$ cat config.mk
export PLATFORM = ihp-sg13g2
export DESIGN_NAME = vga_scan_gen_flat
export DESIGN_NICKNAME = d
export VERILOG_FILES = /design/src/rtl/vga_pkg.sv /design/src/rtl/vga_scan_gen_if.sv /design/src/rtl/vga_scan_gen_div.sv /design/src/rtl/vga_scan_gen.sv /design/src/flat_wrapper.sv
export SDC_FILE = /design/constraint.sdc
export NUM_CORES = 1
export LEC_CHECK = 0
export BUFFER_PORTS_ARGS = -buffer_cell sg13g2_buf_4
export CORE_MARGIN = 20
export CORE_UTILIZATION = 53
export CTS_BUF_LIST = sg13g2_buf_4 sg13g2_buf_8
export DETAILED_ROUTE_END_ITERATION = 10
export GPL_ROUTABILITY_DRIVEN = 0
export PLACE_DENSITY = 0.89
export SLEW_MARGIN = 20
export SYNTH_ARGS = -nofsm -noshare
export SYNTH_HDL_FRONTEND = slang
export SYNTH_HIERARCHICAL = 1
export SYNTH_SLANG_ARGS = --single-unit
$ cat constraint.sdc
create_clock -name clk -period 1.3 [get_ports clk]
set_clock_uncertainty 0.05 [all_clocks]
set_input_delay 0.195 -clock clk [delete_from_list [all_inputs] [get_ports clk]]
set_output_delay 0.195 -clock clk [all_outputs]
set_load 0.01 [all_outputs]
$ cat src/rtl/vga_pkg.sv
`default_nettype none
// ============================================================================
// Module : vga_pkg
// Brief  : 640x480@60 timing constants and shared types for the VGA scan path.
// Rev    : 1.0  initial release
// ============================================================================
package vga_pkg;

    localparam int CNT_W  = 10;
    localparam int RGB_W  = 12;

    localparam int H_VIS  = 640;
    localparam int H_FP   = 16;
    localparam int H_SYNC = 96;
    localparam int H_BP   = 48;
    localparam int V_VIS  = 480;
    localparam int V_FP   = 10;
    localparam int V_SYNC = 2;
    localparam int V_BP   = 33;

    localparam int H_TOTAL      = H_VIS + H_FP + H_SYNC + H_BP;
    localparam int V_TOTAL      = V_VIS + V_FP + V_SYNC + V_BP;
    localparam int H_SYNC_START = H_VIS + H_FP;
    localparam int H_SYNC_END   = H_VIS + H_FP + H_SYNC;
    localparam int V_SYNC_START = V_VIS + V_FP;
    localparam int V_SYNC_END   = V_VIS + V_FP + V_SYNC;

    typedef logic [CNT_W-1:0] coord_t;

endpackage : vga_pkg
`default_nettype wire

$ cat src/rtl/vga_scan_gen_if.sv
`default_nettype none
// ============================================================================
// Module : vga_scan_gen_if
// Brief  : Scan coordinates/timing out to the overlay logic, draw result back.
// Rev    : 1.0  initial release
// ============================================================================
interface vga_scan_gen_if #(
    parameter int RGB_W = vga_pkg::RGB_W
);
    logic             draw;
    logic [RGB_W-1:0] fg_color;
    logic [RGB_W-1:0] bg_color;
    logic [9:0]       x;
    logic [9:0]       y;
    logic             video_on;
    logic             p_tick;
    logic             frame_start;
    logic             hsync;
    logic             vsync;
    logic [RGB_W-1:0] rgb;

    modport master (
        input  draw, fg_color, bg_color,
        output x, y, video_on, p_tick, frame_start, hsync, vsync, rgb
    );

    modport slave (
        output draw, fg_color, bg_color,
        input  x, y, video_on, p_tick, frame_start, hsync, vsync, rgb
    );

endinterface : vga_scan_gen_if
`default_nettype wire

$ cat src/rtl/vga_scan_gen_div.sv
`default_nettype none
// ============================================================================
// Module : pixel_tick_div
// Brief  : Mod-CLK_DIV counter producing a registered one-clock pixel strobe.
// Rev    : 1.0  initial release
// ============================================================================
module pixel_tick_div #(
    parameter int CLK_DIV = 4
) (
    input  wire logic clk,
    input  wire logic rst_n,
    output logic      p_tick_o
);

    generate
        if (CLK_DIV <= 1) begin : g_div1
            logic p_tick_q;

            always_ff @(posedge clk or negedge rst_n) begin
                if (!rst_n) p_tick_q <= 1'b0;
                else        p_tick_q <= 1'b1;
            end

            assign p_tick_o = p_tick_q;
        end else begin : g_divn
            localparam int            CW     = $clog2(CLK_DIV);
            localparam logic [CW-1:0] C_LAST = CW'(CLK_DIV - 1);

            logic [CW-1:0] cnt_q, cnt_d;
            logic          p_tick_q, p_tick_d;

            // Strobe is registered, so it appears on the clock after cnt hits C_LAST.
            always_comb begin
                cnt_d    = cnt_q + 1'b1;
                p_tick_d = 1'b0;
                if (cnt_q == C_LAST) begin
                    cnt_d    = '0;
                    p_tick_d = 1'b1;
                end
            end

            always_ff @(posedge clk or negedge rst_n) begin
                if (!rst_n) begin
                    cnt_q    <= '0;
                    p_tick_q <= 1'b0;
                end else begin
                    cnt_q    <= cnt_d;
                    p_tick_q <= p_tick_d;
                end
            end

            assign p_tick_o = p_tick_q;
        end
    endgenerate

endmodule : pixel_tick_div
`default_nettype wire

$ cat src/rtl/vga_scan_gen.sv
`default_nettype none
// ============================================================================
// Module : vga_scan_gen
// Brief  : VGA raster counters, sync decode and sync-aligned registered RGB.
// Rev    : 1.0  initial release
// ============================================================================
module vga_scan_gen #(
    parameter int CLK_DIV = 4,
    parameter int H_VIS   = vga_pkg::H_VIS,
    parameter int H_FP    = vga_pkg::H_FP,
    parameter int H_SYNC  = vga_pkg::H_SYNC,
    parameter int H_BP    = vga_pkg::H_BP,
    parameter int V_VIS   = vga_pkg::V_VIS,
    parameter int V_FP    = vga_pkg::V_FP,
    parameter int V_SYNC  = vga_pkg::V_SYNC,
    parameter int V_BP    = vga_pkg::V_BP,
    parameter int RGB_W   = vga_pkg::RGB_W
) (
    input  wire logic       clk,
    input  wire logic       rst_n,
    vga_scan_gen_if.master  bus
);
    import vga_pkg::*;

    localparam int     C_H_TOTAL  = H_VIS + H_FP + H_SYNC + H_BP;
    localparam int     C_V_TOTAL  = V_VIS + V_FP + V_SYNC + V_BP;
    localparam coord_t C_X_LAST   = coord_t'(C_H_TOTAL - 1);
    localparam coord_t C_Y_LAST   = coord_t'(C_V_TOTAL - 1);
    localparam coord_t C_H_VIS    = coord_t'(H_VIS);
    localparam coord_t C_V_VIS    = coord_t'(V_VIS);
    localparam coord_t C_HS_START = coord_t'(H_VIS + H_FP);
    localparam coord_t C_HS_END   = coord_t'(H_VIS + H_FP + H_SYNC);
    localparam coord_t C_VS_START = coord_t'(V_VIS + V_FP);
    localparam coord_t C_VS_END   = coord_t'(V_VIS + V_FP + V_SYNC);

    logic             p_tick;
    coord_t           x_q, x_d;
    coord_t           y_q, y_d;
    logic             hsync_q, hsync_d;
    logic             vsync_q, vsync_d;
    logic [RGB_W-1:0] rgb_q, rgb_d;
    logic             video_on;
    logic             x_last, y_last;

    pixel_tick_div #(
        .CLK_DIV (CLK_DIV)
    ) u_div (
        .clk      (clk),
        .rst_n    (rst_n),
        .p_tick_o (p_tick)
    );

    assign x_last   = (x_q == C_X_LAST);
    assign y_last   = (y_q == C_Y_LAST);
    assign video_on = (x_q < C_H_VIS) && (y_q < C_V_VIS);

    always_comb begin
        x_d     = x_q;
        y_d     = y_q;
        hsync_d = hsync_q;
        vsync_d = vsync_q;
        rgb_d   = rgb_q;
        if (p_tick) begin
            if (x_last) begin
                x_d = '0;
                y_d = y_last ? '0 : y_q + 1'b1;
            end else begin
                x_d = x_q + 1'b1;
            end
            // Colour and syncs are sampled together so they leave aligned.
            hsync_d = !((x_q >= C_HS_START) && (x_q < C_HS_END));
            vsync_d = !((y_q >= C_VS_START) && (y_q < C_VS_END));
            rgb_d   = video_on ? (bus.draw ? bus.fg_color : bus.bg_color) : '0;
        end
    end

    always_ff @(posedge clk or negedge rst_n) begin
        if (!rst_n) begin
            x_q     <= '0;
            y_q     <= '0;
            hsync_q <= 1'b1;
            vsync_q <= 1'b1;
            rgb_q   <= '0;
        end else begin
            x_q     <= x_d;
            y_q     <= y_d;
            hsync_q <= hsync_d;
            vsync_q <= vsync_d;
            rgb_q   <= rgb_d;
        end
    end

    assign bus.x           = x_q;
    assign bus.y           = y_q;
    assign bus.video_on    = video_on;
    assign bus.p_tick      = p_tick;
    assign bus.frame_start = p_tick && x_last && y_last;
    assign bus.hsync       = hsync_q;
    assign bus.vsync       = vsync_q;
    assign bus.rgb         = rgb_q;

endmodule : vga_scan_gen
`default_nettype wire

$ cat src/flat_wrapper.sv
// flat-port wrapper written by rule: the top's interface ports become plain ports
module vga_scan_gen_flat import vga_pkg::*;
#(
    parameter int CLK_DIV = 4,
    parameter int H_VIS   = vga_pkg::H_VIS,
    parameter int H_FP    = vga_pkg::H_FP,
    parameter int H_SYNC  = vga_pkg::H_SYNC,
    parameter int H_BP    = vga_pkg::H_BP,
    parameter int V_VIS   = vga_pkg::V_VIS,
    parameter int V_FP    = vga_pkg::V_FP,
    parameter int V_SYNC  = vga_pkg::V_SYNC,
    parameter int V_BP    = vga_pkg::V_BP,
    parameter int RGB_W   = vga_pkg::RGB_W
)
  (clk, rst_n, bus_draw, bus_fg_color, bus_bg_color, bus_x, bus_y, bus_video_on, bus_p_tick, bus_frame_start, bus_hsync, bus_vsync, bus_rgb);
  vga_scan_gen_if #(.RGB_W(RGB_W)) bus_i ();
  input  wire logic clk;
  input  wire logic rst_n;
  input wire logic [$bits(bus_i.draw)-1:0] bus_draw;
  input wire logic [$bits(bus_i.fg_color)-1:0] bus_fg_color;
  input wire logic [$bits(bus_i.bg_color)-1:0] bus_bg_color;
  output wire logic [$bits(bus_i.x)-1:0] bus_x;
  output wire logic [$bits(bus_i.y)-1:0] bus_y;
  output wire logic [$bits(bus_i.video_on)-1:0] bus_video_on;
  output wire logic [$bits(bus_i.p_tick)-1:0] bus_p_tick;
  output wire logic [$bits(bus_i.frame_start)-1:0] bus_frame_start;
  output wire logic [$bits(bus_i.hsync)-1:0] bus_hsync;
  output wire logic [$bits(bus_i.vsync)-1:0] bus_vsync;
  output wire logic [$bits(bus_i.rgb)-1:0] bus_rgb;
  assign bus_i.draw = bus_draw;
  assign bus_i.fg_color = bus_fg_color;
  assign bus_i.bg_color = bus_bg_color;
  assign bus_x = bus_i.x;
  assign bus_y = bus_i.y;
  assign bus_video_on = bus_i.video_on;
  assign bus_p_tick = bus_i.p_tick;
  assign bus_frame_start = bus_i.frame_start;
  assign bus_hsync = bus_i.hsync;
  assign bus_vsync = bus_i.vsync;
  assign bus_rgb = bus_i.rgb;
  vga_scan_gen #(.CLK_DIV(CLK_DIV), .H_VIS(H_VIS), .H_FP(H_FP), .H_SYNC(H_SYNC), .H_BP(H_BP), .V_VIS(V_VIS), .V_FP(V_FP), .V_SYNC(V_SYNC), .V_BP(V_BP), .RGB_W(RGB_W)) u_core (.clk(clk), .rst_n(rst_n), .bus(bus_i));
endmodule
==> results.sh <==
export IMPL_outcome="finished clean"
export IMPL_pwr_share_clk=0.236
export IMPL_p_sw_frac=0.1453
export IMPL_die_y_um=119.0
export IMPL_endpoint_kind="output port"
export IMPL_synth_simple_area_share=0.1845
export IMPL_synth_comb_area_leader="simple AND/OR/NAND/NOR gates"
export IMPL_clock_sinks=37
export IMPL_cp_slowest_cell="dfrbpq_2"
export IMPL_period_share=0.9735
export IMPL_final_nets=312
export IMPL_cts_buffers=9
export IMPL_power_density_nw_per_um2=480.8
export IMPL_first_pass_iters=4
export IMPL_r2r_start="u_core/bus.x[1]"
export IMPL_ys_ff_latch=37
export IMPL_yosysWarnings=5
export IMPL_coreArea_um2=5951
export IMPL_vias=1635
export IMPL_cts_tree="built"
export IMPL_via_per_inst=5.717
export IMPL_tightest_slew_ns=0.2165
export IMPL_clock_latency_ns=0.22
export IMPL_hold_ws_ns=0.2012
export IMPL_synthXorXnorAreaFrac=0.07469
export IMPL_synth_nets=211
export IMPL_drive_gt1_frac=0.3217
export IMPL_synth_top_area_share=0.5486
export IMPL_antenna_cells=0
export IMPL_yosysTopAreaCell="dfrbpq_1"
export IMPL_path_max_fanout=4
export IMPL_worstSetupStartpointType="flop"
export IMPL_drv_fanout=0
export IMPL_taps=0
export IMPL_path_clk_slew_ns=0.04
export IMPL_placement_io_buffers=63
export IMPL_p_int_uw=1894
export IMPL_p_sw_uw=322.0
export IMPL_drv_cap=0
export IMPL_critPathTopFamily="simple AND/OR/NAND/NOR gates"
export IMPL_synth_area_top_cells="dfrbpq_1 (55%), mux2_1 (6.6%), nand3_1 (5.5%)"
export IMPL_crit_required_ns=1.05
export IMPL_crit_type="flop to output port"
export IMPL_fp_row_count=20
export IMPL_grt_antenna_before_repair=0
export IMPL_grt_first_pass_wirelength_mm=10.63
export IMPL_path_buf_inv=1
export IMPL_grt_pass1_vias=1638
export IMPL_final_cell_area_um2=4610
export IMPL_period_needed_ns=1.266
export IMPL_power_frac_seq=0.701
export IMPL_max_stage_delay_ns=0.20
export IMPL_final_antenna_net_count=0
export IMPL_area_growth_syn_to_layout_pct=39.54
export IMPL_wire_per_inst_um=24.84
export IMPL_finalSetupViolCount=0
export IMPL_clock_fmax_mhz=790.1
export IMPL_synthCells=184
export IMPL_syn_area_per_cell_um2=17.96
export IMPL_hold_path_class="primary input to flop"
export IMPL_post_dp_hpwl_mm=5.496
export IMPL_drv_slew=0
export IMPL_dp_cells=262
export IMPL_crit_start="u_core/bus.x[1]"
export IMPL_start_util=0.5552
export IMPL_hold_buffers=0
export IMPL_min_from="bus_fg_color[8]"
export IMPL_yosysUniqueCellTypes=24
export IMPL_synth_compound_area_share=0.06534
export IMPL_drtIter0Drc=122
export IMPL_fin_cells=286
export IMPL_drt_total_wl_mm=7.104
export IMPL_io_pins=64
export IMPL_dieArea_um2=14150
export IMPL_fillCellCount=254
export IMPL_p_leak_uw=0.1189
export IMPL_power_frac_comb=0.064
export IMPL_grt_max_degree=9
export IMPL_htree_num_levels=3
export IMPL_maxSlewHeadroom=0.9136
export IMPL_muxShareOfSynthArea=0.06590
export IMPL_critPathArrivalTime_ns=1.02
export IMPL_ys_seq_area_frac=0.5486
export IMPL_placed_area_um2=4311
export IMPL_syn_area_um2=3304
export IMPL_die_x_um=119.0
export IMPL_drc_errors=0
export IMPL_peakVddDrop_mv=2.766
export IMPL_hold_viol_final=0
export IMPL_clockBufferDepth=2
export IMPL_overflow=0
export IMPL_path_cells="and4_1, and3_2, nand2_2, nor2_2, buf_8"
export IMPL_track_usage=0.07003
export IMPL_cts_root_buf="buf_4"
==> cell type report <==
type / instances / area [um2] / area share
inverter: 23 / 127.0 / 0.02755
clock buffer: 9 / 130.6 / 0.02834
sequential: 37 / 1825 / 0.3959
multi-input combinational: 116 / 1323 / 0.2869
timing repair buffer: 98 / 1188 / 0.2578
clock inverter: 3 / 16.33 / 0.003542
==> synth_stat cells <==
master	n
buf_1	6
and3_2	1
o21ai_1	18
nor4_1	3
dfrbpq_1	37
nand3_1	20
buf_2	1
a21oi_1	3
and3_1	3
nor2_1	12
xor2_1	7
nand2_1	6
a22oi_1	1
nor3_2	1
nor3_1	1
buf_8	1
nand4_1	7
mux2_1	12
and2_1	4
inv_1	23
a221oi_1	1
and4_1	4
nor2b_1	2
xnor2_1	10
==> placed cells by master, fill, tap and decap left out, drive strengths merged, types with 6 or more instances in the layout <==
master | Yosys | routed
buf | 8 | 107
dfrbpq | 37 | 37
inv | 23 | 26
mux2 | 12 | 12
nand2 | 6 | 6
nand3 | 20 | 20
nand4 | 7 | 7
nor2 | 12 | 12
o21ai | 18 | 18
xnor2 | 10 | 10
xor2 | 7 | 7
==> worst register-to-register path: stages, from the launching register on <==
cell and delay (ns):
dfrbpq_2 0.20, and4_1 0.17, and3_2 0.16, buf_1 0.09, buf_1 0.10, nand4_1 0.15
xnor2_1 0.14, nor2_1 0.06
==> registers in the layout, summed over array words and instances, names as in the netlist <==
register                   cells
u_core/bus.rgb                12
u_core/bus.x                  10
u_core/bus.y                  10
u_core/u_div/g_divn.cnt_q      2
u_core/bus.hsync               1
u_core/bus.vsync               1
u_core/u_div/p_tick_o          1
==> per-layer routing <==
layer / routed length [um] / track usage
Metal5: 0 / 0
Metal4: 191 / 0
Metal3: 2851 / 0.1005
Metal2: 4061 / 0.1919
==> worst paths after layout <==
check / end / slack, ns / cells after the start
max: bus_frame_start / 0.03 / 5
min: u_core/bus.rgb[8] / 0.20 / 4
max reg2reg: u_core/bus.y[3] / 0.06 / 7
min reg2reg: u_core/u_div/g_divn.cnt_q[0] / 0.23 / 1
max in group asynchronous: u_core/bus.x[9] / 0.81 / 2
min in group asynchronous: u_core/bus.y[9] / 0.26 / 2
==> per-stage QoR <==
step	util	total power [uW]	setup WS, ns	setup TNS [ns]
floorplan	-	1610	0.05197	0
global placement	0.7244	1709	0.08557	0
detailed placement	0.7244	1712	0.03131	0
CTS	0.7579	2235	0.01063	0
global route	0.7747	2293	-0.02696	-0.04165
finish	0.7747	2217	0.03442	0
==> power groups by stage <==
stage | logic, uW | registers [uW] | clock network (uW)
6_report | 141 | 1550 | 522
5_1_grt | 151 | 1550 | 589
4_1_cts | 143 | 1550 | 539
3_5_place_dp | 143 | 1570 | 0
3_3_place_gp | 142 | 1570 | 0
2_1_floorplan | 36.3 | 1570 | 0
==> repair_timing <==
item / 4_1_cts / 5_1_grt
pin swaps: 3 / 5
gates resized for setup: 7 / 10
gates cloned: 0 / 0
endpoints found under the setup margin: 1 / 8
setup buffers: 4 / 8
==> logic make-up after synthesis <==
group,count (synthesis)
AO/OA/AOI/OAI,23
XOR/XNOR,17
buffers and inverters,31
flip-flops,37
multiplexers,12
AND/OR/NAND/NOR,64
Note: power is estimated with default switching activity, not from simulation.
